===== config.mk =====
export PLATFORM = ihp-sg13g2
export DESIGN_NAME = mem_write_arbiter_flat
export DESIGN_NICKNAME = d
export VERILOG_FILES = /design/src/rtl/mem_write_arbiter_if.sv /design/src/rtl/mem_write_arbiter.sv /design/src/flat_wrapper.sv
export SDC_FILE = /design/constraint.sdc
export NUM_CORES = 1
export LEC_CHECK = 0
export BUFFER_PORTS_ARGS = -buffer_cell sg13g2_buf_1
export CORE_MARGIN = 20
export CORE_UTILIZATION = 46
export DETAILED_ROUTE_END_ITERATION = 8
export PLACE_DENSITY = 0.89
export SLEW_MARGIN = 30
export SYNTH_ARGS = -nofsm -noshare
export SYNTH_HDL_FRONTEND = slang
export SYNTH_SLANG_ARGS = --single-unit
export TNS_END_PERCENT = 100

===== constraint.sdc =====
create_clock -name clk -period 2.3 [get_ports clk]
set_input_delay 0.115 -clock clk [delete_from_list [all_inputs] [get_ports clk]]
set_output_delay 0.115 -clock clk [all_outputs]
set_load 0.005 [all_outputs]

===== src/rtl/mem_write_arbiter_if.sv =====
// Bundle of requester-side beat signals and the memory write port shared by the
// arbiter (slave view) and the write controllers / memory model (master view).
interface mem_write_arbiter_if #(
  parameter int NUM_PORTS = 4,
  parameter int ADDR_W    = 10,
  parameter int DATA_W    = 64
);
  logic [NUM_PORTS-1:0]             req_valid_i;
  logic [NUM_PORTS-1:0]             req_last_i;
  logic [NUM_PORTS-1:0][ADDR_W-1:0] req_addr_i;
  logic [NUM_PORTS-1:0][DATA_W-1:0] req_wdata_i;
  logic [NUM_PORTS-1:0]             req_ready_o;
  logic                             mem_we_o;
  logic [ADDR_W-1:0]                mem_addr_o;
  logic [DATA_W-1:0]                mem_wdata_o;
  logic                             mem_ready_i;

  modport slave (
    input  req_valid_i, req_last_i, req_addr_i, req_wdata_i, mem_ready_i,
    output req_ready_o, mem_we_o, mem_addr_o, mem_wdata_o
  );

  modport master (
    output req_valid_i, req_last_i, req_addr_i, req_wdata_i, mem_ready_i,
    input  req_ready_o, mem_we_o, mem_addr_o, mem_wdata_o
  );
endinterface


===== src/rtl/mem_write_arbiter.sv =====
// Burst-aware round-robin arbiter for the shared packet-memory write port, with a
// single registered output stage that absorbs memory backpressure.
module mem_write_arbiter #(
  parameter int NUM_PORTS = 4,
  parameter int ADDR_W    = 10,
  parameter int DATA_W    = 64,
  parameter int MAX_BURST = 8
) (
  input  logic                         clk,
  input  logic                         rst,
  mem_write_arbiter_if.slave           bus,
  output logic [$clog2(NUM_PORTS)-1:0] grant_port_o,
  output logic                         locked_o
);
  localparam int PW = $clog2(NUM_PORTS);
  localparam int CW = $clog2(MAX_BURST + 1);

  typedef enum logic {IDLE, LOCKED} state_e;

  state_e            state_q, state_d;
  logic [PW-1:0]     ptr_q, ptr_d;
  logic [PW-1:0]     owner_q, owner_d;
  logic [PW-1:0]     last_grant_q, last_grant_d;
  logic [CW-1:0]     beat_cnt_q, beat_cnt_d;
  logic              out_valid_q, out_valid_d;
  logic [ADDR_W-1:0] addr_q, addr_d;
  logic [DATA_W-1:0] data_q, data_d;

  logic          can_accept, any_valid, found, grant_act, xfer, rel;
  logic [PW-1:0] rr_pick, cand, g;
  logic [CW-1:0] cnt_inc;

  function automatic logic [PW-1:0] wrap_add(logic [PW-1:0] base, int unsigned k);
    int unsigned s;
    s = 32'(base) + k;
    if (s >= NUM_PORTS) s = s - NUM_PORTS;
    return PW'(s);
  endfunction

  always_comb begin
    // NOTE: every always_comb output gets a default first so no path leaves it unassigned (no latch).
    any_valid  = |bus.req_valid_i;
    can_accept = !out_valid_q || bus.mem_ready_i;
    rr_pick    = ptr_q;
    found      = 1'b0;
    cand       = ptr_q;
    for (int k = 0; k < NUM_PORTS; k++) begin
      cand = wrap_add(ptr_q, k);
      if (!found && bus.req_valid_i[cand]) begin
        rr_pick = cand;
        found   = 1'b1;
      end
    end

    // A locked owner keeps the port even through bubbles in its valid.
    g         = (state_q == LOCKED) ? owner_q : rr_pick;
    grant_act = (state_q == LOCKED) || any_valid;

    bus.req_ready_o = '0;
    if (grant_act) bus.req_ready_o[g] = can_accept;

    xfer    = grant_act && bus.req_valid_i[g] && can_accept;
    cnt_inc = beat_cnt_q + CW'(1);
    rel     = xfer && (bus.req_last_i[g] || cnt_inc == CW'(MAX_BURST));

    state_d      = state_q;
    ptr_d        = ptr_q;
    owner_d      = owner_q;
    last_grant_d = last_grant_q;
    beat_cnt_d   = beat_cnt_q;
    out_valid_d  = out_valid_q;
    addr_d       = addr_q;
    data_d       = data_q;

    if (xfer) begin
      out_valid_d  = 1'b1;
      addr_d       = bus.req_addr_i[g];
      data_d       = bus.req_wdata_i[g];
      last_grant_d = g;
      if (rel) begin
        state_d    = IDLE;
        beat_cnt_d = '0;
        ptr_d      = wrap_add(g, 1);
      end else begin
        state_d    = LOCKED;
        owner_d    = g;
        beat_cnt_d = cnt_inc;
      end
    end else if (bus.mem_ready_i) begin
      out_valid_d = 1'b0;
    end

    grant_port_o    = grant_act ? g : last_grant_q;
    locked_o        = (state_q == LOCKED);
    bus.mem_we_o    = out_valid_q;
    bus.mem_addr_o  = addr_q;
    bus.mem_wdata_o = data_q;
  end

  // NOTE: the address/data output registers are reset too, so mem_* read 0 out of reset.
  always_ff @(posedge clk or posedge rst) begin
    if (rst) begin
      state_q      <= IDLE;
      ptr_q        <= '0;
      owner_q      <= '0;
      last_grant_q <= '0;
      beat_cnt_q   <= '0;
      out_valid_q  <= 1'b0;
      addr_q       <= '0;
      data_q       <= '0;
    end else begin
      // NOTE: non-blocking assignments so every flop samples pre-edge values.
      state_q      <= state_d;
      ptr_q        <= ptr_d;
      owner_q      <= owner_d;
      last_grant_q <= last_grant_d;
      beat_cnt_q   <= beat_cnt_d;
      out_valid_q  <= out_valid_d;
      addr_q       <= addr_d;
      data_q       <= data_d;
    end
  end
endmodule


===== src/flat_wrapper.sv =====
// flat-port wrapper written by rule: the top's interface ports become plain ports
module mem_write_arbiter_flat 
#(
  parameter int NUM_PORTS = 4,
  parameter int ADDR_W    = 10,
  parameter int DATA_W    = 64,
  parameter int MAX_BURST = 8
)
  (clk, rst, grant_port_o, locked_o, bus_req_valid_i, bus_req_last_i, bus_req_addr_i, bus_req_wdata_i, bus_mem_ready_i, bus_req_ready_o, bus_mem_we_o, bus_mem_addr_o, bus_mem_wdata_o);
  mem_write_arbiter_if #(.NUM_PORTS(NUM_PORTS), .ADDR_W(ADDR_W), .DATA_W(DATA_W)) bus_i ();
  input  logic clk;
  input  logic rst;
  output logic [$clog2(NUM_PORTS)-1:0] grant_port_o;
  output logic locked_o;
  input wire logic [$bits(bus_i.req_valid_i)-1:0] bus_req_valid_i;
  input wire logic [$bits(bus_i.req_last_i)-1:0] bus_req_last_i;
  input wire logic [$bits(bus_i.req_addr_i)-1:0] bus_req_addr_i;
  input wire logic [$bits(bus_i.req_wdata_i)-1:0] bus_req_wdata_i;
  input wire logic [$bits(bus_i.mem_ready_i)-1:0] bus_mem_ready_i;
  output wire logic [$bits(bus_i.req_ready_o)-1:0] bus_req_ready_o;
  output wire logic [$bits(bus_i.mem_we_o)-1:0] bus_mem_we_o;
  output wire logic [$bits(bus_i.mem_addr_o)-1:0] bus_mem_addr_o;
  output wire logic [$bits(bus_i.mem_wdata_o)-1:0] bus_mem_wdata_o;
  assign bus_i.req_valid_i = bus_req_valid_i;
  assign bus_i.req_last_i = bus_req_last_i;
  assign bus_i.req_addr_i = bus_req_addr_i;
  assign bus_i.req_wdata_i = bus_req_wdata_i;
  assign bus_i.mem_ready_i = bus_mem_ready_i;
  assign bus_req_ready_o = bus_i.req_ready_o;
  assign bus_mem_we_o = bus_i.mem_we_o;
  assign bus_mem_addr_o = bus_i.mem_addr_o;
  assign bus_mem_wdata_o = bus_i.mem_wdata_o;
  mem_write_arbiter #(.NUM_PORTS(NUM_PORTS), .ADDR_W(ADDR_W), .DATA_W(DATA_W), .MAX_BURST(MAX_BURST)) u_core (.clk(clk), .rst(rst), .bus(bus_i), .grant_port_o(grant_port_o), .locked_o(locked_o));
endmodule

===== ihp-sg13g2_excerpts/config.mk =====
# Excerpt of ihp-sg13g2/config.mk
# The design's config.mk overrides what is set with ?=.
export DONT_USE_CELLS += \
sg13g2_lgcp_1 \
sg13g2_sighold \
sg13g2_slgcp_1 \
sg13g2_dfrbp_2
export CORE_MARGIN ?= 17.5
export PLACE_DENSITY ?= 0.65
export MIN_ROUTING_LAYER    ?= Metal2
export MAX_ROUTING_LAYER    ?= Metal5

===== ihp-sg13g2_excerpts/tech.lef =====
# Excerpt of ihp-sg13g2/lef/sg13g2_tech.lef
LAYER Metal1
  TYPE ROUTING ;
  DIRECTION HORIZONTAL ;
  PITCH 0.42 ;
  WIDTH 0.16 ;
END Metal1
LAYER Metal2
  TYPE ROUTING ;
  DIRECTION VERTICAL ;
  PITCH 0.48 ;
  WIDTH 0.20 ;
END Metal2
LAYER Metal3
  TYPE ROUTING ;
  DIRECTION HORIZONTAL ;
  PITCH 0.42 ;
  WIDTH 0.20 ;
END Metal3
LAYER Metal4
  TYPE ROUTING ;
  DIRECTION VERTICAL ;
  PITCH 0.48 ;
  WIDTH 0.20 ;
END Metal4
LAYER Metal5
  TYPE ROUTING ;
  DIRECTION HORIZONTAL ;
  PITCH 0.42 ;
  WIDTH 0.20 ;
END Metal5
# Excerpt of ihp-sg13g2/lef/sg13g2_stdcell.lef
SITE CoreSite
  CLASS CORE ;
  SIZE 0.48 BY 3.78 ;
END CoreSite

===== ihp-sg13g2_excerpts/setRC.tcl =====
# Excerpt of ihp-sg13g2/setRC.tcl
# kohm/um and pF/um, for estimates until the routed wires are extracted.
set_layer_rc -layer Metal2 -resistance 2.53519E-03 -capacitance 1.69121E-04
set_layer_rc -layer Metal3 -resistance 1.54329E-03 -capacitance 1.82832E-04
set_layer_rc -layer Metal4 -resistance 6.31424E-04 -capacitance 1.66454E-04
set_layer_rc -layer Metal5 -resistance 6.84051E-04 -capacitance 8.57431E-05
set_wire_rc -signal -resistance 2.07259E-03 -capacitance 1.73072E-04
set_wire_rc -clock -resistance 2.48603E-03 -capacitance 1.44812E-04

===== ihp-sg13g2_excerpts/cells.lib =====
/* Excerpt of the cell library that the flow read, with its values unchanged. Cells: for some kinds
   of gate, the type with the most instances after synthesis of run 1. It also covers part of the
   worst setup path after layout of run 1. Some of that path's arcs have their delay table, in full.
   Of an arc's conditions, only those that set its delay on the path are kept. Other cells,
   attributes and tables are omitted. */
/* ihp-sg13g2/lib/sg13g2_stdcell_typ_1p20V_25C.lib */
library (sg13g2_stdcell_typ_1p20V_25C) {
  delay_model : table_lookup;
  capacitive_load_unit (1,pf);
  leakage_power_unit : "1pW";
  time_unit : "1ns";
  voltage_unit : "1V";
  nom_temperature : 25;
  nom_voltage : 1.2;
  operating_conditions (sg13g2_stdcell_typ_1p20V_25C) {
    process : 1;
    temperature : 25;
    voltage : 1.2;
  }
  lu_table_template (TIMING_DELAY_7x7ds1) {
    variable_1 : input_net_transition;
    variable_2 : total_output_net_capacitance;
  }
  cell (sg13g2_a221oi_1) {
    area : 14.5152;
    pin (Y) {
      direction : "output";
      function : "!((A1*A2)+(B1*B2)+C1)";
      timing () {
        related_pin : "A2";
        timing_sense : negative_unate;
        timing_type : combinational;
        when : "(A1 * B1 * !B2 * !C1)";
        cell_rise (TIMING_DELAY_7x7ds1) {
          index_1 ("0.0186, 0.0966, 0.174, 0.3294, 0.6408, 1.263, 2.5074");
          index_2 ("0.001, 0.0234, 0.039, 0.0648, 0.108, 0.18, 0.3");
          values ( \
            "0.118621, 0.318279, 0.455509, 0.682144, 1.06126, 1.69295, 2.74547", \
            "0.148888, 0.349803, 0.48724, 0.714417, 1.09371, 1.72585, 2.77782", \
            "0.16945, 0.373222, 0.510878, 0.738071, 1.11769, 1.74922, 2.80309", \
            "0.200227, 0.415539, 0.554807, 0.782205, 1.16219, 1.79458, 2.84683", \
            "0.241427, 0.486626, 0.633852, 0.867223, 1.24912, 1.88153, 2.93511", \
            "0.2868, 0.592015, 0.759565, 1.01333, 1.41199, 2.05194, 3.10514", \
            "0.339234, 0.742133, 0.949066, 1.24206, 1.68704, 2.36914, 3.44898" \
          );
        }
      }
    }
    pin (A1) {
      direction : "input";
      capacitance : 0.00296655;
    }
    pin (A2) {
      direction : "input";
      capacitance : 0.00300247;
    }
    pin (B1) {
      direction : "input";
      capacitance : 0.00292453;
    }
    pin (B2) {
      direction : "input";
      capacitance : 0.00302059;
    }
    pin (C1) {
      direction : "input";
      capacitance : 0.0028559;
    }
  }
  cell (sg13g2_buf_2) {
    area : 9.072;
    pin (X) {
      direction : "output";
      function : "A";
      timing () {
        related_pin : "A";
        timing_sense : positive_unate;
        timing_type : combinational;
        cell_rise (TIMING_DELAY_7x7ds1) {
          index_1 ("0.0186, 0.0966, 0.174, 0.3294, 0.6408, 1.263, 2.5074");
          index_2 ("0.001, 0.0468, 0.078, 0.1296, 0.216, 0.36, 0.6");
          values ( \
            "0.0560683, 0.126202, 0.169967, 0.241918, 0.362315, 0.562233, 0.895548", \
            "0.0935084, 0.164723, 0.20844, 0.280341, 0.400506, 0.601202, 0.934418", \
            "0.117733, 0.190429, 0.234213, 0.306203, 0.42641, 0.626761, 0.960431", \
            "0.152792, 0.229717, 0.272788, 0.344359, 0.46425, 0.664215, 0.997503", \
            "0.200937, 0.287749, 0.330368, 0.401223, 0.520785, 0.719891, 1.05289", \
            "0.26609, 0.368462, 0.411913, 0.48229, 0.601108, 0.800279, 1.13212", \
            "0.354724, 0.48041, 0.528316, 0.600564, 0.719995, 0.917843, 1.24889" \
          );
        }
      }
    }
    pin (A) {
      direction : "input";
      capacitance : 0.00261926;
    }
  }
  cell (sg13g2_buf_8) {
    area : 23.5872;
    cell_leakage_power : 692.69;
    pin (X) {
      direction : "output";
      function : "A";
    }
    pin (A) {
      direction : "input";
      capacitance : 0.00856578;
    }
  }
  cell (sg13g2_dfrbpq_1) {
    area : 48.9888;
    cell_leakage_power : 510.516;
    pin (Q) {
      direction : "output";
      function : "IQ";
    }
    pin (CLK) {
      direction : "input";
      capacitance : 0.00276968;
    }
    pin (D) {
      direction : "input";
      capacitance : 0.00141962;
    }
    pin (RESET_B) {
      direction : "input";
      capacitance : 0.00508666;
    }
    ff (IQ,IQN) {
      clear : "RESET_B'";
      clocked_on : "CLK";
      next_state : "D";
    }
  }
  cell (sg13g2_mux2_1) {
    area : 18.144;
    cell_leakage_power : 246.339;
    pin (X) {
      direction : "output";
      function : "(!S*A0)+(S*A1)";
    }
    pin (A0) {
      direction : "input";
      capacitance : 0.00278055;
    }
    pin (A1) {
      direction : "input";
      capacitance : 0.00288461;
    }
    pin (S) {
      direction : "input";
      capacitance : 0.00505031;
    }
  }
  cell (sg13g2_o21ai_1) {
    area : 9.072;
    cell_leakage_power : 126.64;
    pin (Y) {
      direction : "output";
      function : "!((A1+A2)*B1)";
      timing () {
        related_pin : "B1";
        timing_sense : negative_unate;
        timing_type : combinational;
        when : "(!A1 * A2)";
        cell_fall (TIMING_DELAY_7x7ds1) {
          index_1 ("0.0186, 0.0966, 0.174, 0.3294, 0.6408, 1.263, 2.5074");
          index_2 ("0.001, 0.0234, 0.039, 0.0648, 0.108, 0.18, 0.3");
          values ( \
            "0.0305325, 0.125421, 0.189685, 0.295857, 0.473533, 0.769475, 1.2627", \
            "0.0513187, 0.164905, 0.230136, 0.336448, 0.514298, 0.81075, 1.30396", \
            "0.0623565, 0.198658, 0.268314, 0.376429, 0.554242, 0.850408, 1.34397", \
            "0.0764785, 0.250706, 0.332275, 0.450627, 0.633447, 0.929889, 1.42266", \
            "0.0946925, 0.325776, 0.429484, 0.57201, 0.778373, 1.08925, 1.58432", \
            "0.116567, 0.429012, 0.565673, 0.750947, 1.00547, 1.36629, 1.89842", \
            "0.139551, 0.558188, 0.747135, 0.995308, 1.33004, 1.78661, 2.42144" \
          );
        }
      }
    }
    pin (A1) {
      direction : "input";
      capacitance : 0.00337155;
    }
    pin (A2) {
      direction : "input";
      capacitance : 0.0033406;
    }
    pin (B1) {
      direction : "input";
      capacitance : 0.00320963;
    }
  }
}

Use of the excerpt's cells after synthesis of run 1.
Cells by type: dfrbpq_1 (count 86, area 4213.0 um^2); mux2_1 (count 80, area 1451.5 um^2); buf_8 (count 14, area 330.2 um^2); o21ai_1 (count 9, area 81.6 um^2); buf_2 (count 8, area 72.6 um^2); a221oi_1 (count 3, area 43.5 um^2); other types (30) (count 153, area 3911.8 um^2); all cells (count 353, area 10104.4 um^2).

Cell delays on the worst setup path of the routed design of run 1. Loads are pin plus wire capacitance. Wire resistance can move a delay away from a plain table lookup.

Path type: reg-to-output. Clock arrival at the launching flip-flop: 0.2878 ns.

Arc by arc: dfrbpq_1 (timing arc CLK->Q, transitions rise->rise, wire delay to the input 0.0000 ns, input slew 0.0286 ns, load capacitance 0.0197 pF, arc delay 0.2154 ns, output arrival 0.5032 ns); nand2b_2 (timing arc A_N->Y, transitions rise->rise, wire delay to the input 0.0003 ns, input slew 0.0874 ns, load capacitance 0.0140 pF, arc delay 0.1222 ns, output arrival 0.6258 ns); o21ai_1 (timing arc B1->Y, transitions rise->fall, wire delay to the input 0.0001 ns, input slew 0.0489 ns, load capacitance 0.0040 pF, arc delay 0.0522 ns, output arrival 0.6780 ns); a221oi_1 (timing arc A2->Y, transitions fall->rise, wire delay to the input 0.0000 ns, input slew 0.0438 ns, load capacitance 0.0301 pF, arc delay 0.3870 ns, output arrival 1.0650 ns); a21o_2 (timing arc A2->X, transitions rise->rise, wire delay to the input 0.0002 ns, input slew 0.4255 ns, load capacitance 0.0742 pF, arc delay 0.3279 ns, output arrival 1.3932 ns); buf_2 (timing arc A->X, transitions rise->rise, wire delay to the input 0.0018 ns, input slew 0.1622 ns, load capacitance 0.0812 pF, arc delay 0.2341 ns, output arrival 1.6291 ns); buf_1 (timing arc A->X, transitions rise->rise, wire delay to the input 0.0010 ns, input slew 0.1714 ns, load capacitance 0.0114 pF, arc delay 0.1342 ns, output arrival 1.7642 ns); mux2_1 (timing arc A0->X, transitions rise->rise, wire delay to the input 0.0001 ns, input slew 0.0583 ns, load capacitance 0.0054 pF, arc delay 0.1094 ns, output arrival 1.8737 ns); buf_1 (timing arc A->X, transitions rise->rise, wire delay to the input 0.0001 ns, input slew 0.0404 ns, load capacitance 0.0089 pF, arc delay 0.0821 ns, output arrival 1.9558 ns).

Data arrival time: 1.9559 ns. Required time: 2.1850 ns. Path slack: 0.2291 ns.

==> run summary, run 1 <==
Status: finished, violations left
Failing checks: fanout limit
Core area: 0.02124 mm^2
DIE HEIGHT: 188.2 um
Num CTS Buffers: 17
Post-CTS Resized: 0
Tcrit/Tclk final: 0.9004
Final Hold Viols: 0
Worst skew pair latency: 0.29 ns
Via/cell ratio: 5.968
GR Overflow Total: 0
Post-DP HPWL: 27230 um
PwrDens: 706.4 mW/mm^2
Clk buf depth: 2
Metal4 usage: 0.002891
Highest net fanout along the worst path: 8
N_diodes: 0
Clock sink count: 86
Final Power: 9.520 mW
Routed WL per cell: 38.94 um
Peak VDD IR: 11.71 mV
# Post-CTS Setup Buffers: 0
Pin count of the biggest net entering global routing: 17
Synthesized instance count: 353
Relative max-transition margin: 0.8303
Leak: 590.2 nW
CP arrival: 1.96 ns
Filler Cell Count: 1005
CTS tree: done
Critical Path Sink Type: output pin
Synthesis-stage register bit count: 86
Type of the tightest min-delay check: primary input to register
Required @ worst endpoint: 2.18 ns
RSZ-0062 raised after global routing: no
Switching Share: 0.2590
Row count: 38
CTS hold repair buffers: 0
Clock power frac: 0.163
GPL Wtd Cong: 0.6765
Final wirelength: 30880 um
Clock root buffer: buf_8
Startpoint types: register
Setup TNS: 0 ns
H-tree levels: 4
Skew final: 0.004325 ns
1st-iter DRT viols: 276
Synth cell types: 36
Synth Cell Area: 0.01010 mm^2
Most used routing layer: Metal2
ANT nets after route: 0
# nets final: 1092
Vias post-DR: 4733
Width of the die: 188.2 um
I/O pin count: 389
Metal3 usage: 0.1696
Tapcells: 0
Register area share after synthesis: 0.4170
Worst Max-Slew Pin Slew: 0.4255 ns
Share of layout cells above drive strength 1: 0.05927
Register area: 0.004213 mm^2
Syn avg cell area: 28.62 um^2
Port Buf Inserts: 388
Post-route core utilization: 0.6347
Internal cell power: 7.053 mW
Multi-input gate area: 0.005040 mm^2
Commonest non-fill, non-tap cell in the layout: buf_1
Worst setup path class: register to output pin
Drt pass-1 iters: 4
Metal2 Use GR: 0.2972
Area Growth Syn to Fin: 33.38%
DIE AREA: 0.03542 mm^2
Synth Warn #: 1
DRC: 0
Vias in the first global route: 5020
First-pass GRT wire length: 43890 um
Max Cap Viol: 0
Final Setup Violations: 0
Comb pwr share: 0.481
Net Switching: 2.466 mW
Syn_nets: 660
Fin. max-slew vios: 0
Most frequent cells in the layout: buf_1, dfrbpq_1, mux2_1
All-layer global routing usage: 0.1137
Clock slew at reported path FFs: 0.03 ns
Sequential share of power: 0.357
Initial core utilization: 0.4758
Min Tclk post-route: 2.071 ns
Max-fanout violation count: 1
Initial antenna violation count: 0
FMAX: 0.4829 GHz
through the flow:
stage | hold WS (ns) | area (um^2) | instances | setup slack, ns
after CTS | 0.06564 | 13480 | 793 | 0.2119
after global routing | 0.08350 | 13480 | 793 | 0.09286
final | 0.08310 | 13480 | 793 | 0.2291
after floorplan | 0.2554 | 10100 | 353 | 0.4891
after global placement | 0.2674 | 12670 | 766 | 0.4949
after detailed placement | 0.2683 | 12670 | 766 | 0.4090
kinds of logic after synthesis:
group                  after synthesis  synth area share
multiplexers                       157            0.4322
flip-flops                          86            0.4170
AND/OR/NAND/NOR                     43           0.04004
buffers and inverters               43           0.08422
AO/OA/AOI/OAI                       22           0.02370
XOR/XNOR                             2          0.002873
power by group through the flow:
stage                     Clock [mW]  Sequential, mW  Combinational, mW
after floorplan                    0            3.34               3.90
after global placement             0            3.38               4.46
after detailed placement           0            3.41               4.58
after CTS                       1.57            3.40               4.60
after global routing            1.62            3.46               4.85
final                           1.55            3.40               4.58
flip-flops by register name, indices dropped and copies added, names as in the netlist:
register                count
u_core.bus.mem_wdata_o     64
u_core.bus.mem_addr_o      10
u_core.beat_cnt_q           4
u_core.last_grant_q         2
u_core.owner_q              2
u_core.ptr_q                2
u_core.bus.mem_we_o         1
u_core.locked_o             1
worst max-delay path, stage by stage, from the launching register on:
cell and delay [ns]:
dfrbpq_1 0.22, nand2b_2 0.12, o21ai_1 0.05, a221oi_1 0.39, a21o_2 0.33, buf_2 0.23, buf_1 0.13, mux2_1 0.11
buf_1 0.08
metal layers:
metal	routed length, um	part of all wire
Metal5	6	0.00019
Metal2	16720	0.54
Metal4	731	0.024
Metal3	13420	0.43
path summary, 6_finish.rpt:
check / startpoint / end / slack [ns] / cells past startpoint
worst max-delay path: u_core.ptr_q[0]$_DFFE_PP0P_ / grant_port_o[0] / 0.23 / 8
worst min-delay path: bus_mem_ready_i / u_core.bus.mem_we_o$_DFFE_PP0P_ / 0.08 / 3
worst max register to register: u_core.ptr_q[0]$_DFFE_PP0P_ / u_core.bus.mem_wdata_o[12]$_DFFE_PP0P_ / 0.39 / 8
worst min register to register: u_core.beat_cnt_q[3]$_DFFE_PP0P_ / u_core.beat_cnt_q[3]$_DFFE_PP0P_ / 0.27 / 1
max in group asynchronous: rst / u_core.ptr_q[1]$_DFFE_PP0P_ / 1.53 / 4
min in group asynchronous: rst / u_core.bus.mem_addr_o[4]$_DFFE_PP0P_ / 0.18 / 2
area by class of cell:
type | count | share of cell area
Clock buffer | 17 | 0.05560
Clock inverter | 10 | 0.004039
Inverter | 9 | 0.004847
Multi-Input combinational cell | 224 | 0.3740
Sequential cell | 86 | 0.3126
Timing Repair Buffer | 447 | 0.2489
synthesized netlist by cell type (all sizes together):
master | number | share of area
mux2 | 81 | 0.15
nand3 | 3 | 0.0027
or4 | 1 | 0.0016
nor2b | 2 | 0.0022
o21ai | 9 | 0.0081
nor4 | 5 | 0.0054
buf | 34 | 0.078
nor3 | 1 | 0.00090
and2 | 4 | 0.0036
a21oi | 5 | 0.0050
a21o | 4 | 0.0052
nor2 | 8 | 0.0061
a221oi | 3 | 0.0043
nand2 | 9 | 0.0065
or2 | 2 | 0.0022
nand2b | 4 | 0.0041
inv | 9 | 0.0065
nand4 | 3 | 0.0032
a22oi | 1 | 0.0011
xnor2 | 1 | 0.0014
mux4 | 76 | 0.29
and4 | 1 | 0.0016
dfrbpq | 86 | 0.42
xor2 | 1 | 0.0014
Power figures use the tool's default switching activity.
==> inputs of run 2 (changes only) <==
Settings changed: ABC_CLOCK_PERIOD_IN_PS set to 2300, GPL_TIMING_DRIVEN set to 0, PLACE_DENSITY 0.89 to 0.87.
==> run 2 against run 1 <==
Against the previous run: the flow still finishes with violations (fanout limit); non-clock buffer count grew 15; final area grew 4.2%; global-route usage grew 0.066 points; power grew 6.2%; clock power is essentially flat; worst hold slack gained 0.013 ns; via count grew 0.99%; sequential power shrank 1%; utilization grew 2.6 points; first-iteration DRC count shrank 6.9%; sequential cell count is the same; critical path type is now register to register; highest routed layer unchanged.
==> run summary, run 2 (synthesis gave the netlist of run 1 again) <==
I/O pin count: 389 (unchanged)
Startpoint types: register (unchanged)
Initial antenna violation count: 0 (unchanged)
# nets final: 1107 (was 1092)
Max Cap Viol: 0 (unchanged)
Final Setup Violations: 0 (unchanged)
Hold Path Cell Cnt: 3 (unchanged)
RSZ-0062 raised after global routing: no (unchanged)
FMAX: 0.4673 GHz (was 0.4829 GHz)
Cells along the critical path: buf_4 -> buf_1 -> inv_2 -> and4_2 -> buf_8 -> or2_2 -> nor2_1 -> buf_8 -> buf_16 -> buf_1 -> buf_2 -> buf_1 -> mux2_1 (was nand2b_2 -> o21ai_1 -> a221oi_1 -> a21o_2 -> buf_2 -> buf_1 -> mux2_1 -> buf_1)
Total stage count of the critical path: 13 (was 8)
Failing checks: fanout limit (unchanged)
Setup slack, reg-to-reg: 0.16 ns (was 0.39 ns)
Area Growth Syn to Fin: 38.93% (was 33.38%)
Via/cell ratio: 5.916 (was 5.968)
WL Metal3: 13970 um (was 13420 um)
DIE HEIGHT: 188.2 um (unchanged)
Vias post-DR: 4780 (was 4733)
Cell family with most CP delay: buffers and inverters (was compound AO/OA/AOI/OAI gates)
Pin count of the biggest net entering global routing: 17 (unchanged)
Drt pass-1 iters: 4 (unchanged)
CTS tree: done (unchanged)
Type of the tightest min-delay check: primary input to register (unchanged)
Worst reg2reg endpoint: u_core.bus.mem_wdata_o[47]$_DFFE_PP0P_ (was u_core.bus.mem_wdata_o[12]$_DFFE_PP0P_)
Core area: 0.02124 mm^2 (unchanged)
Worst skew pair latency: 0.29 ns (about the same)
Relative max-transition margin: 0.8443 (was 0.8303)
Max-fanout violation count: 1 (unchanged)
Placed Area: 0.01321 mm^2 (was 0.01267 mm^2)
Vias in the first global route: 5021 (was 5020)
Share of layout cells above drive strength 1: 0.08663 (was 0.05927)
Tcrit/Tclk final: 0.9304 (was 0.9004)
Min Tclk post-route: 2.140 ns (was 2.071 ns)
Final Power: 10.11 mW (was 9.520 mW)
Cell mode on critical path: buf_1 (unchanged)
DRC: 0 (unchanged)
1st-iter DRT viols: 257 (was 276)
Clk buf depth: 2 (unchanged)
Slowest cell on crit path: buf_1 (was a221oi_1)
# Post-CTS Setup Buffers: 0 (unchanged)
All-layer global routing usage: 0.1143 (was 0.1137)
PwrDens: 720.0 mW/mm^2 (was 706.4 mW/mm^2)
Metal2 Wirelength: 16850 um (was 16720 um)
Worst Max-Slew Pin Slew: 0.3903 ns (was 0.4255 ns)
Most frequent cells in the layout: buf_1, dfrbpq_1, mux2_1 (unchanged)
Peak per-stage delay on the critical path: 0.22 ns (was 0.39 ns)
Port Buf Inserts: 388 (unchanged)
Final wirelength: 31350 um (was 30880 um)
Fin. max-slew vios: 0 (unchanged)
Post-DP HPWL: 27700 um (was 27230 um)
Worst setup path class: register to register (was register to output pin)
Cell area after layout: 0.01404 mm^2 (was 0.01348 mm^2)
Required @ worst endpoint: 2.47 ns (was 2.18 ns)
N_diodes: 0 (unchanged)
Post-route core utilization: 0.6611 (was 0.6347)
First-pass GRT wire length: 43770 um (was 43890 um)
DIE AREA: 0.03542 mm^2 (unchanged)
Peak VDD IR: 5.668 mV (was 11.71 mV)
Clock root buffer: buf_8 (unchanged)
Setup TNS: 0 ns (unchanged)
Leak: 571.6 nW (was 590.2 nW)
ANT nets after route: 0 (unchanged)
Clock sink count: 86 (unchanged)
CTS hold repair buffers: 0 (unchanged)
RR Startpoint: u_core.locked_o$_DFFE_PP0P_ (was u_core.ptr_q[0]$_DFFE_PP0P_)
Hold path startpoint: bus_mem_ready_i (unchanged)
GPL Wtd Cong: 0.6727 (was 0.6765)
Final Hold Viols: 0 (unchanged)
Max FFs per register: 64 (unchanged)
Worst path bufs/invs: 9 (was 3)
WHS: 0.09591 ns (was 0.08310 ns)
Row count: 38 (unchanged)
Filler Cell Count: 968 (was 1005)
Clock slew at reported path FFs: 0.03 ns (about the same)
GR Overflow Total: 0 (unchanged)
Status: finished, violations left (unchanged)
Commonest non-fill, non-tap cell in the layout: buf_1 (unchanged)
Reg2Reg Depth: 13 (was 8)
Width of the die: 188.2 um (unchanged)
CP arrival: 2.31 ns (was 1.96 ns)
Num CTS Buffers: 17 (unchanged)
Tapcells: 0 (unchanged)
H-tree levels: 4 (unchanged)
Wire length on Metal4: 529 um (was 731 um)
Skew final: 0.003740 ns (was 0.004325 ns)
WHS Endpoint: u_core.bus.mem_we_o$_DFFE_PP0P_ (unchanged)
Initial core utilization: 0.4758 (unchanged)
Routed WL per cell: 38.80 um (was 38.94 um)
Critical Path Sink Type: register (was output pin)
Highest net fanout along the worst path: 8 (unchanged)
==> run 2: changes by cell type in the layout (fill, tap and decap cells not counted), sizes merged <==
cell	change
buf	+15
==> run 2: what timing repair did <==
action,4_1_cts,5_1_grt
gates resized for setup,7,2
pin swaps,0,0
endpoints found under the setup margin,42,30
==> run 2: final cells by class <==
class                      instances  area, um^2  area share
clock inverter                    10       54.43    0.003877
buffer                            34       785.6     0.05596
timing repair buffer             428        3130      0.2230
clock buffer                      17       749.3     0.05338
inverter                           9       65.32    0.004653
sequential                        86        4213      0.3001
multi-input combinational        224        5040      0.3591
==> run 2: worst max path at each step <==
stage,end,start,slack [ns]
final,u_core.bus.mem_wdata_o[47]$_DFFE_PP0P_,u_core.locked_o$_DFFE_PP0P_,0.16
after global routing,u_core.bus.mem_wdata_o[27]$_DFFE_PP0P_,u_core.locked_o$_DFFE_PP0P_,0.03
after CTS,u_core.bus.mem_wdata_o[0]$_DFFE_PP0P_,u_core.ptr_q[0]$_DFFE_PP0P_,0.05
after detailed placement,u_core.bus.mem_wdata_o[63]$_DFFE_PP0P_,u_core.ptr_q[0]$_DFFE_PP0P_,-0.41
after global placement,u_core.owner_q[0]$_DFFE_PP0P_,rst,-0.06
after floorplan,u_core.beat_cnt_q[0]$_DFFE_PP0P_,rst,0.49
==> run 2: where the power goes <==
part           total, mW  internal, mW  switching (mW)
logic               5.22          3.36            1.86
clock network       1.54          1.05           0.486
registers           3.35          3.10           0.250
==> run 2: worst min-delay path, stage by stage <==
cell and delay (ns):
buf_1 0.06, nor2b_2 0.07, nand2b_1 0.10
==> run 2: routing by layer <==
metal | track usage | vias to the layer above | part of all wire
Metal3 | 0.1761 | 107 | 0.45
Metal4 | 0.0008799 | 2 | 0.017
Metal5 | 0 | - | 0.00022
Metal1 | - | 2459 | -
Metal2 | 0.2938 | 2212 | 0.54
==> run 2: metrics by stage <==
step / instances / setup slack [ns]
final: 808 / 0.1602
after global routing: 808 / 0.02543
after CTS: 808 / 0.04744
after detailed placement: 781 / -0.4064
after global placement: 741 / -0.06026
after floorplan: 353 / 0.4891
